--- src/rtl/axi_rr_burst_arbiter_pkg.sv ---
// axi_rr_burst_arbiter_pkg: shared crossbar types and index sizing for the burst arbiter.
package axi_rr_burst_arbiter_pkg;
  typedef enum logic {ARB_IDLE, ARB_LOCKED} arb_state_e;
  function automatic int idx_w(input int n);
    return n > 2 ? $clog2(n) : 1;
  endfunction
endpackage

--- src/rtl/axi_rr_burst_arbiter_onehot_or_merge.sv ---
// axi_rr_burst_arbiter_onehot_or_merge: masks each input by its one-hot select bit and OR-reduces them.
module axi_rr_burst_arbiter_onehot_or_merge #(
  parameter int NUM   = 2,
  parameter int WIDTH = 64
) (
  input  logic [NUM-1:0]   sel,
  input  logic [WIDTH-1:0] din [NUM],
  output logic [WIDTH-1:0] dout
);
  always_comb begin
    dout = '0;
    for (int i = 0; i < NUM; i++) dout = dout | (din[i] & {WIDTH{sel[i]}});
  end
endmodule

--- src/rtl/axi_rr_burst_arbiter.sv ---
// axi_rr_burst_arbiter: round-robin N-to-1 arbiter that locks a registered one-hot grant for a whole burst.
module axi_rr_burst_arbiter
  import axi_rr_burst_arbiter_pkg::*;
#(
  parameter int NUM   = 2,
  parameter int WIDTH = 64
) (
  input  logic             clk,
  input  logic             rst_n,
  input  logic [NUM-1:0]   src_valid,
  input  logic [NUM-1:0]   src_last,
  input  logic [WIDTH-1:0] src_data [NUM],
  output logic [NUM-1:0]   src_ready,
  output logic             dst_valid,
  output logic             dst_last,
  output logic [WIDTH-1:0] dst_data,
  input  logic             dst_ready,
  output logic [NUM-1:0]   grant
);
  localparam int IW = idx_w(NUM);
  arb_state_e state;
  logic [IW-1:0] rr_ptr, gidx, pick, off;
  logic [IW:0] sum;
  logic [NUM-1:0] rot;
  logic [0:0] valid_v [NUM];
  logic [0:0] last_v [NUM];
  always_comb begin
    rot = NUM'({src_valid, src_valid} >> rr_ptr);
    off = '0;
    for (int i = NUM - 1; i >= 0; i--) off = rot[i] ? IW'(i) : off;
    sum = {1'b0, rr_ptr} + {1'b0, off};
    pick = sum >= (IW+1)'(NUM) ? IW'(sum - (IW+1)'(NUM)) : IW'(sum);
  end
  always_comb begin
    for (int i = 0; i < NUM; i++) begin
      valid_v[i] = src_valid[i];
      last_v[i]  = src_last[i];
    end
  end
  axi_rr_burst_arbiter_onehot_or_merge #(.NUM(NUM), .WIDTH(WIDTH)) u_data (
    .sel(grant), .din(src_data), .dout(dst_data));
  axi_rr_burst_arbiter_onehot_or_merge #(.NUM(NUM), .WIDTH(1)) u_valid (
    .sel(grant), .din(valid_v), .dout(dst_valid));
  axi_rr_burst_arbiter_onehot_or_merge #(.NUM(NUM), .WIDTH(1)) u_last (
    .sel(grant), .din(last_v), .dout(dst_last));
  assign src_ready = grant & {NUM{dst_ready}};
  // grant is zero whenever IDLE, so the merges alone keep outputs quiet during arbitration
  always_ff @(posedge clk or negedge rst_n) begin
    if (!rst_n) begin
      state  <= ARB_IDLE;
      grant  <= '0;
      rr_ptr <= '0;
      gidx   <= '0;
    end else if (state == ARB_IDLE) begin
      if (|src_valid) begin
        state <= ARB_LOCKED;
        grant <= NUM'(1) << pick;
        gidx  <= pick;
      end
    end else if (dst_valid && dst_ready && dst_last) begin
      state  <= ARB_IDLE;
      grant  <= '0;
      rr_ptr <= (gidx == IW'(NUM - 1)) ? '0 : gidx + IW'(1);
    end
  end
endmodule

--- config.mk ---
export PLATFORM = ihp-sg13g2
export DESIGN_NAME = axi_rr_burst_arbiter
export DESIGN_NICKNAME = d
export VERILOG_FILES = /design/src/rtl/axi_rr_burst_arbiter_pkg.sv /design/src/rtl/axi_rr_burst_arbiter_onehot_or_merge.sv /design/src/rtl/axi_rr_burst_arbiter.sv
export SDC_FILE = /design/constraint.sdc
export NUM_CORES = 1
export LEC_CHECK = 0
export ABC_AREA = 1
export BUFFER_PORTS_ARGS = -buffer_cell sg13g2_buf_4
export CORE_MARGIN = 18
export CORE_UTILIZATION = 30
export DETAILED_ROUTE_END_ITERATION = 7
export MAX_ROUTING_LAYER = Metal4
export PLACE_DENSITY = 0.88
export SYNTH_ARGS = -nofsm -noshare
export SYNTH_HDL_FRONTEND = slang
export SYNTH_SLANG_ARGS = --single-unit
--- constraint.sdc ---
create_clock -name clk -period 1 [get_ports clk]
set_input_delay 0.15 -clock clk [delete_from_list [all_inputs] [get_ports clk]]
set_output_delay 0.15 -clock clk [all_outputs]
set_load 0.1 [all_outputs]
==> impl_metrics.yaml, run 1 <==
synthesis:
  syn_nets: 377
  synth_comb_area_leader: "simple AND/OR/NAND/NOR gates"
  yosysMostFrequentCell: "nand2_1"
  ys.flop_type: "dfrbpq_1"
  synthCells: 242
  synth_common_cells: "nand2_1 (75), inv_1 (69), o21ai_1 (66)"
  syn_area_um2: 2020
  synth_mux_area_share_pct: 0
  synth-simple-area-share_pct: 32.4
  synth_xor_area_share_pct: 0
  synth_compound_area_share_pct: 30.2
  synth_warnings: 1
  synth.top_cells.by_area: "o21ai_1 (30%), nand2_1 (27%), inv_1 (19%), dfrbpq_1 (12%), buf_1 (2.9%)"
  synthDominantCellAreaShare_pct: 29.7
  synth.largest_area_cell: "o21ai_1"
  ys_seq_elements: 5
  synth_cell_types: 15
  yosysSeqAreaShare_pct: 12.2
  syn_area_per_cell_um2: 8.33
sta:
  endpoint_type: "output port"
  worst_endpoint: "dst_data[30]"
global_routing:
  grt_start_max_net_pins: 9
die:
  initial_utilization_pct: 31.1
  io-pin-count: 205
  die_w_um: 118
  fp.dieH_um: 118
  fp-row-count: 21
clocking:
  cts_num_sinks: 5
  clock-root-buffer: "buf_4"
  cts_max_level: 1
  cts-buffers-inserted: 3
  cts_buffer_depth: 2
placement:
  dpl_cell_area_um2: 5140
  dp_cells: 457
  post-place-ws_ns: 0.0622
  place_hpwl_um: 10500
  place_congestion: 0.762
  io_buffers: 204
status:
  tool.error: "[ERROR DPL-0038] Utilization greater than 100%, impossible to legalize"
  outcome: "stopped before the end"
  failing_step: "global routing (5_1_grt)"
## cell families after synthesis
kind of cell | after synthesis
AND/OR/NAND/NOR | 86
flip-flops | 5
buffers and inverters | 84
AO/OA/AOI/OAI | 67
## per-stage QoR
step           setup TNS (ns)  hold slack (ns)
2_1_floorplan          -28.24            0.247
3_3_place_gp                0            0.262
3_5_place_dp                0            0.297
4_1_cts                -0.150            0.189
## timing repair
item                                    4_1_cts
hold buffers                                  0
resized for setup                           111
pin swaps                                     8
cloned                                        0
endpoints found under the setup margin       53
setup buffers                                 1
==> run 2: changes to the inputs <==
--- a/config.mk
+++ b/config.mk
@@ -8,10 +8,9 @@
 export ABC_AREA = 1
 export BUFFER_PORTS_ARGS = -buffer_cell sg13g2_buf_4
 export CORE_MARGIN = 18
-export CORE_UTILIZATION = 30
+export CORE_UTILIZATION = 20
 export DETAILED_ROUTE_END_ITERATION = 7
-export MAX_ROUTING_LAYER = Metal4
-export PLACE_DENSITY = 0.88
+export PLACE_DENSITY_LB_ADDON = 0.15
 export SYNTH_ARGS = -nofsm -noshare
 export SYNTH_HDL_FRONTEND = slang
 export SYNTH_SLANG_ARGS = --single-unit
==> impl_metrics.yaml, run 2 <==
synthesis:
  synth.largest_area_cell: "o21ai_1"
  synth_cell_types: 15
  ys_seq_elements: 5
  synth.top_cells.by_area: "o21ai_1 (30%), nand2_1 (27%), inv_1 (19%), dfrbpq_1 (12%), buf_1 (2.9%)"
  syn_area_um2: 2020
  ys.flop_type: "dfrbpq_1"
  synth_warnings: 1
  synthDominantCellAreaShare_pct: 29.7
  syn_nets: 377
  yosysSeqAreaShare_pct: 12.2
  syn_area_per_cell_um2: 8.33
  yosysMostFrequentCell: "nand2_1"
  synthCells: 242
  synth_common_cells: "nand2_1 (75), inv_1 (69), o21ai_1 (66)"
power_and_ir_drop:
  peakVddDrop_v: 0.0145
  switchingPower_w: 0.00410
  leakage_nw: 319
  p_seq_share_pct: 5.3
  p_comb_share_pct: 92.3
  pwr-share-clk_pct: 2.4
  internal_power_w: 0.00286
  powerDensity_nw_per_um2: 1150
  switching_share_pct: 58.9
final_layout:
  largest_register_ff_count: 2
  nFillCells: 561
  n_antenna_cell: 0
  nNetsFinal: 602
  top_register: "grant"
  mostFrequentLayoutCell: "buf_4"
  syn_to_final_growth_pct: 201
  drive_above_1_share_pct: 53.9
  fin_cells: 466
  mostFrequentLayoutCells: "buf_4 (148), buf_8 (73), inv_1 (69), o21ai_1 (66), nand2_1 (63)"
global_routing:
  grt.total_usage_pct: 7.97
  grt_first_pass_wirelength_um: 16000
  overflow: 0
  first_global_vias: 2197
  antenna_found_initial: 0
  grt_start_max_net_pins: 9
die:
  fp-row-count: 26
  tap_cells: 0
  core-area_um2: 9810
  io-pin-count: 205
  die_area_um2: 18600
  fp.dieH_um: 136
  initial_utilization_pct: 20.5
  die_w_um: 136
setup_path:
  crit_family: "buffers and inverters"
  cp_cell_sequence: "inv_4 > buf_8 > buf_8 > o21ai_1 > buf_8"
  crit_buf_inv: 4
  cp_common_cell: "buf_8"
  startpoint_type: "register"
  slowest_stage: "dfrbpq_2"
  end_kind: "output port"
  worstSetupPathType: "register to output port"
  worstPathArrival_ns: 0.87
  critPathMaxStageDelay_ns: 0.19
  worstPathMaxFanout: 8
  cp.required_ns: 0.85
clocking:
  clk_latency_ns: 0.16
  clock-root-buffer: "buf_4"
  cts_buffer_depth: 2
  cts_num_sinks: 5
  cts_hold_buf: 0
  cts-buffers-inserted: 3
  cts_tree: "done"
  clkTransAtPathRegs_ns: 0.03
  cts_max_level: 1
placement:
  place_congestion: 0.619
  io_buffers: 204
  place_hpwl_um: 10200
  post-place-ws_ns: 0.0437
  dp_cells: 457
sta:
  finalClockSkew_ns: 0.000606
  relSlewSlack_pct: 92.7
  drv_fanout: 0
  setup_violations: 15
  fin_crit_sh_pct: 102
  fmax_mhz: 978
  finalSetupTns_ns: -0.103
  fin_ws_ns: -0.0223
  rsz0062_at_grt: "yes"
  hold_slack_ns: 0.187
  slew_viol_final: 0
  final.min_clock_period_ns: 1.02
  finalHoldViolCount: 0
  worst_slew_pin_slew_ns: 0.183
detailed_routing:
  ant_nets: 0
  wl_metal3_um: 5230
  wl_per_cell_um: 25.3
  finalWirelength_um: 11800
  drt_iter0_markers: 110
  drc: 0
  viasPerCell: 4.51
  via_count: 2102
  drt_pass1_iterations: 4
  dr_wl_metal4_um: 213
  drt-metal2-wl_um: 6350
status:
  violations: "setup timing"
  outcome: "finished with violations"
job:
  cap_violations: 0
hold_path:
  hold_class: "input pin to asynchronous set/reset pin"
run 2: worst paths after layout:
kind                                 startpoint                    to  slack, ns  cells after the start
setup / recovery           grant[1]$_DFFE_PN0P_          dst_data[32]      -0.02                      5
hold / removal                            rst_n       state$_DFF_PN0_       0.19                      1
setup reg to reg           grant[1]$_DFFE_PN0P_    rr_ptr$_DFFE_PN0P_       0.11                      5
hold reg to reg                gidx$_DFFE_PN0P_    rr_ptr$_DFFE_PN0P_       0.29                      1
max in group asynchronous                 rst_n  grant[1]$_DFFE_PN0P_       0.79                      1
min in group clk                   src_valid[0]       state$_DFF_PN0_       0.23                      3
run 2: logic make-up (layout without fill, tap and decap cells):
kind of cell           count (synthesis)  count (layout)  synth area share [%]
buffers and inverters                 84             308                  25.3
DFF                                    5               5                  12.2
AOI/OAI and AO/OA                     67              67                  30.2
and+or+nand+nor                       86              86                  32.4
run 2: routing by layer:
| layer | vias up | track usage (%) | part of all wire (%) |
|---|---|---|---|
| Metal1 | 1169 | - | - |
| Metal2 | 893 | 20.0 | 54 |
| Metal3 | 40 | 12.7 | 44 |
| Metal4 | 0 | 0 | 1.8 |
| Metal5 | - | 0 | 0 |
run 2: power groups by stage:
| stage | clock (W) | sequential, W | combinational [W] |
|---|---|---|---|
| after floorplan | 0 | 0.000453 | 0.00356 |
| after global placement | 0 | 0.000387 | 0.00523 |
| after detailed placement | 0 | 0.000391 | 0.00523 |
| after CTS | 0.000167 | 0.000372 | 0.00612 |
| after global routing | 0.000180 | 0.000374 | 0.00666 |
| final | 0.000165 | 0.000372 | 0.00642 |
run 2: through the flow:
step	instance area (um^2)	util [%]	power [W]
2_1_floorplan	2090	-	0.00401
3_3_place_gp	5130	52.3	0.00562
3_5_place_dp	5130	52.3	0.00562
4_1_cts	5830	59.4	0.00666
5_1_grt	6070	61.9	0.00721
6_report	6070	61.9	0.00696
run 2: timing repair:
action | in CTS | in global routing
setup buffers | 6 | 1
gates resized for setup | 72 | 34
pin swaps | 7 | 9
setup endpoints to repair | 61 | 63
run 2: final cells by class:
class / instances / area (um^2) / area share (%)
clock inverter: 1 / 5.44 / 0.0897
inverter: 70 / 399 / 6.58
clock buffer: 3 / 43.5 / 0.717
sequential: 5 / 249 / 4.09
timing repair buffer: 234 / 4070 / 67.0
multi-input combinational: 153 / 1300 / 21.5
Power figures use the tool's default switching activity.
==> run 3: changes to the inputs <==
--- a/config.mk
+++ b/config.mk
@@ -10,6 +10,7 @@
 export CORE_MARGIN = 18
 export CORE_UTILIZATION = 20
 export DETAILED_ROUTE_END_ITERATION = 7
+export GPL_TIMING_DRIVEN = 0
 export PLACE_DENSITY_LB_ADDON = 0.15
 export SYNTH_ARGS = -nofsm -noshare
 export SYNTH_HDL_FRONTEND = slang
==> impl_metrics.yaml, run 3 (synthesis results as in run 2) <==
job:
  cap_violations: 0
clocking:
  clock-root-buffer: "buf_4"
  cts_max_level: 1
  clkTransAtPathRegs_ns: 0.03
  cts_buffer_depth: 2
  cts-buffers-inserted: 3
  cts_tree: "done"
  cts_num_sinks: 5
  clk_latency_ns: 0.16
detailed_routing:
  drt_pass1_iterations: 4
  wl_per_cell_um: 25.7
  finalWirelength_um: 12300
  ant_nets: 0
  drc: 0
  via_count: 2164
  viasPerCell: 4.52
  drt_iter0_markers: 112
global_routing:
  grt_start_max_net_pins: 9
  first_global_vias: 2280
  grt.total_usage_pct: 8.45
  grt_first_pass_wirelength_um: 17100
  overflow: 0
  antenna_found_initial: 0
hold_path:
  hold_class: "input pin to asynchronous set/reset pin"
setup_path:
  cp-startpoint: "grant[1]$_DFFE_PN0P_"
  reg2reg_from: "grant[1]$_DFFE_PN0P_"
  r2r_cells: 6
  crit_family: "buffers and inverters"
  worstPathArrival_ns: 0.94
  slowest_stage: "dfrbpq_2"
  end_kind: "output port"
  cp_cell_sequence: "inv_4 > buf_16 > buf_16 > buf_16 > o21ai_1 > buf_8"
  cp.required_ns: 0.85
  reg2reg_to: "rr_ptr$_DFFE_PN0P_"
  rrSetupSlack_ns: 0.14
  startpoint_type: "register"
  worstSetupPathType: "register to output port"
  crit_buf_inv: 5
  worstPathMaxFanout: 8
  cp_common_cell: "buf_16"
  critPathMaxStageDelay_ns: 0.20
  cp-endpoint: "dst_data[54]"
  worst-path-stages: 6
sta:
  finalHoldViolCount: 0
  fmax_mhz: 914
  rsz0062_at_grt: "yes"
  fin_ws_ns: -0.0946
  slew_viol_final: 0
  worst_slew_pin_slew_ns: 0.187
  drv_fanout: 0
  relSlewSlack_pct: 92.5
  fin_crit_sh_pct: 109
  setup_violations: 60
  finalClockSkew_ns: 0.000468
  final.min_clock_period_ns: 1.09
die:
  initial_utilization_pct: 20.5
  fp.dieH_um: 136
  die_w_um: 136
  die_area_um2: 18600
  fp-row-count: 26
  core-area_um2: 9810
  io-pin-count: 205
  tap_cells: 0
placement:
  place_hpwl_um: 10400
  io_buffers: 204
  place_congestion: 0.606
  dp_cells: 460
final_layout:
  drive_above_1_share_pct: 59.3
  nFillCells: 490
  largest_register_ff_count: 2
  nNetsFinal: 615
  mostFrequentLayoutCells: "buf_4 (144), buf_8 (75), inv_1 (69), o21ai_1 (66), nand2_2 (40)"
  top_register: "grant"
  n_antenna_cell: 0
  fin_cells: 479
  mostFrequentLayoutCell: "buf_4"
  syn_to_final_growth_pct: 240
  utilization_pct: 69.9
status:
  violations: "setup timing"
  outcome: "finished with violations"
power_and_ir_drop:
  peakVddDrop_v: 0.0159
  leakage_nw: 293
  powerDensity_nw_per_um2: 1150
## run 3: timing repair
| action | 4_1_cts | 5_1_grt |
|---|---|---|
| endpoints found under the setup margin | 64 | 68 |
| resized for setup | 143 | 40 |
| pin swaps | 8 | 9 |
| cloned | 0 | 0 |
| setup buffers | 10 | 6 |
| hold buffers | 0 | 0 |
## run 3: routing by layer
layer | wire, um | part of all wire, % | up-vias | global-route usage [%]
Metal5 | 0 | 0 | - | 0
Metal4 | 169 | 1.4 | 0 | 0.179
Metal3 | 5230 | 43 | 30 | 12.9
Metal2 | 6900 | 56 | 931 | 21.8
Metal1 | - | - | 1203 | -
## run 3: how the worst min path moves through the flow
| stage | from | to | cells past startpoint |
|---|---|---|---|
| after floorplan | rst_n | gidx$_DFFE_PN0P_ | 0 |
| after global placement | gidx$_DFFE_PN0P_ | rr_ptr$_DFFE_PN0P_ | 1 |
| after detailed placement | gidx$_DFFE_PN0P_ | rr_ptr$_DFFE_PN0P_ | 1 |
| after CTS | rst_n | grant[1]$_DFFE_PN0P_ | 1 |
| after global routing | rst_n | gidx$_DFFE_PN0P_ | 1 |
| final | rst_n | grant[0]$_DFFE_PN0P_ | 1 |
## run 3: cell type report
class                   count  area [um^2]  share of cell area [%]
plain buffers              13          428                    6.25
clock buffers               3         43.5                   0.635
clock inverters             1         5.44                  0.0794
inverters                  70          399                    5.82
multi-input cells         153         1390                    20.3
flip-flops and latches      5          249                    3.63
repair buffers            234         4340                    63.3
## run 3: per-stage QoR
step	power, W	hold slack, ns	TNS [ns]	area (um^2)	setup slack [ns]
2_1_floorplan	0.00401	0.247	-28.24	2090	-0.440
3_3_place_gp	0.00554	0.276	-0.983	5050	-0.0406
3_5_place_dp	0.00565	0.279	-14.66	5150	-0.373
4_1_cts	0.00750	0.187	-3.86	6520	-0.0851
5_1_grt	0.00818	0.187	-6.74	6860	-0.150
6_report	0.00791	0.191	-3.45	6860	-0.0946
## run 3: power breakdown
part	switching, W	internal [W]
logic	0.00423	0.00315
registers	0.0000293	0.000342
clock network	0.0000560	0.000112
==> run 4: changes to the inputs <==
--- a/config.mk
+++ b/config.mk
@@ -7,6 +7,7 @@
 export LEC_CHECK = 0
 export ABC_AREA = 1
 export BUFFER_PORTS_ARGS = -buffer_cell sg13g2_buf_4
+export CORE_ASPECT_RATIO = 0.9
 export CORE_MARGIN = 18
 export CORE_UTILIZATION = 20
 export DETAILED_ROUTE_END_ITERATION = 7
==> constraint.sdc (replaced) <==
create_clock -name clk -period 1.4 [get_ports clk]
set_input_delay 0.21 -clock clk [delete_from_list [all_inputs] [get_ports clk]]
set_output_delay 0.21 -clock clk [all_outputs]
set_load 0.1 [all_outputs]
==> impl_metrics.yaml, run 4 (synthesis results as in run 2) <==
final_layout:
  mostFrequentLayoutCells: "buf_4 (184), nand2_1 (75), inv_1 (70), o21ai_1 (66), buf_8 (36)"
  fin_cells: 464
  final_cell_area_um2: 5540
  n_antenna_cell: 0
  nNetsFinal: 600
  top_register: "grant"
  drive_above_1_share_pct: 50.6
  syn_to_final_growth_pct: 175
  largest_register_ff_count: 2
  mostFrequentLayoutCell: "buf_4"
sta:
  drv_fanout: 0
  worst_slew_pin_slew_ns: 0.188
  rsz0062_at_grt: "no"
  slew_viol_final: 0
  finalSetupTns_ns: 0
  relSlewSlack_pct: 92.5
  hold_slack_ns: 0.248
  fin_crit_sh_pct: 93.5
  finalClockSkew_ns: 0.00165
  setup_violations: 0
  fmax_mhz: 764
  final.min_clock_period_ns: 1.31
  finalHoldViolCount: 0
detailed_routing:
  via_count: 2063
  wl_per_cell_um: 24.9
  drt_iter0_markers: 81
  finalWirelength_um: 11600
  drt_pass1_iterations: 4
  ant_nets: 0
  viasPerCell: 4.45
  drc: 0
setup_path:
  r2r_cells: 5
  reg2reg_from: "grant[0]$_DFFE_PN0P_"
  cp.required_ns: 1.19
  startpoint_type: "register"
  worstPathArrival_ns: 1.10
  end_kind: "output port"
  worstSetupPathType: "register to output port"
  cp-startpoint: "grant[0]$_DFFE_PN0P_"
  rrSetupSlack_ns: 0.60
  reg2reg_to: "rr_ptr$_DFFE_PN0P_"
  worstPathMaxFanout: 8
global_routing:
  antenna_found_initial: 0
  first_global_vias: 2199
  overflow: 0
  use_metal3_pct: 14.8
  grt_first_pass_wirelength_um: 16600
  grt_start_max_net_pins: 9
  busiest_layer: "Metal2"
  grtUsagemetal4_pct: 0
  grt.total_usage_pct: 8.11
  grt_use_metal2_pct: 17.9
clocking:
  clock-root-buffer: "buf_4"
  clkTransAtPathRegs_ns: 0.03
  cts_num_sinks: 5
  cts_buffer_depth: 2
  cts-buffers-inserted: 3
  cts_tree: "done"
  cts_max_level: 1
  cts_hold_buf: 0
  clk_latency_ns: 0.16
  cts_setup_buffers: 0
power_and_ir_drop:
  peakVddDrop_v: 0.0104
  switching_share_pct: 63.2
  p_seq_share_pct: 5.9
  p_total_w: 0.00450
  internal_power_w: 0.00166
  switchingPower_w: 0.00285
  leakage_nw: 318
  p_comb_share_pct: 91.4
  pwr-share-clk_pct: 2.7
  powerDensity_nw_per_um2: 812
placement:
  dpl_cell_area_um2: 5130
  place_hpwl_um: 10500
  io_buffers: 204
  dp_cells: 460
  place_congestion: 0.629
die:
  tap_cells: 0
  fp-row-count: 24
  io-pin-count: 205
  fp.dieH_um: 131
  initial_utilization_pct: 21.1
  die_w_um: 142
  die_area_um2: 18600
  core-area_um2: 9540
hold_path:
  hold_class: "input pin to asynchronous set/reset pin"
job:
  cap_violations: 0
status:
  outcome: "complete, no violations"
## run 4: stage by stage
stage          setup slack (ns)  util (%)
6_report                 0.0916      58.1
3_5_place_dp           -0.00925      53.8
4_1_cts                  0.0124      57.6
2_1_floorplan            -0.100         -
3_3_place_gp              0.301      52.7
5_1_grt                 0.00516      58.1
## run 4: worst max path at each step
stage / to / slack, ns / cells past startpoint
floorplan: dst_data[10] / -0.10 / 3
global placement: dst_data[53] / 0.30 / 6
detailed placement: dst_data[37] / -0.009 / 8
CTS: dst_data[37] / 0.01 / 8
global route: dst_data[59] / 0.005 / 8
finish: dst_data[31] / 0.09 / 8
## run 4: critical path, cell delays in order (launching register included)
cell and delay, ns:
dfrbpq_2 0.20, buf_8 0.08, buf_2 0.09, buf_8 0.09, buf_2 0.09, buf_4 0.11, nand2_1 0.05, o21ai_1 0.07
buf_8 0.16
## run 4: what timing repair did
action	4_1_cts	5_1_grt
hold endpoints to repair	0	0
resized for setup	40	10
setup endpoints to repair	56	56
pin swaps	0	3
gates cloned	0	0
## run 4: power groups by stage
stage               registers (W)  clock network, W  logic, W
finish                   0.000265          0.000121   0.00412
global route             0.000268          0.000132   0.00428
CTS                      0.000265          0.000125   0.00409
detailed placement       0.000266                 0   0.00376
global placement         0.000267                 0   0.00368
floorplan                0.000324                 0   0.00253
## run 4: area by class of cell
| class | instances | area [um^2] |
|---|---|---|
| buffer | 14 | 171 |
| clock inverter | 1 | 5.44 |
| timing repair buffer | 218 | 3430 |
| inverter | 70 | 386 |
| clock buffer | 3 | 43.5 |
| sequential | 5 | 249 |
| multi-input combinational | 153 | 1260 |
| fill | 565 | 3990 |
## run 4: metal layers
metal	wire length (um)	part of all wire, %
Metal2	5530	48
Metal5	0	0
Metal4	63	0.54
Metal3	5980	52
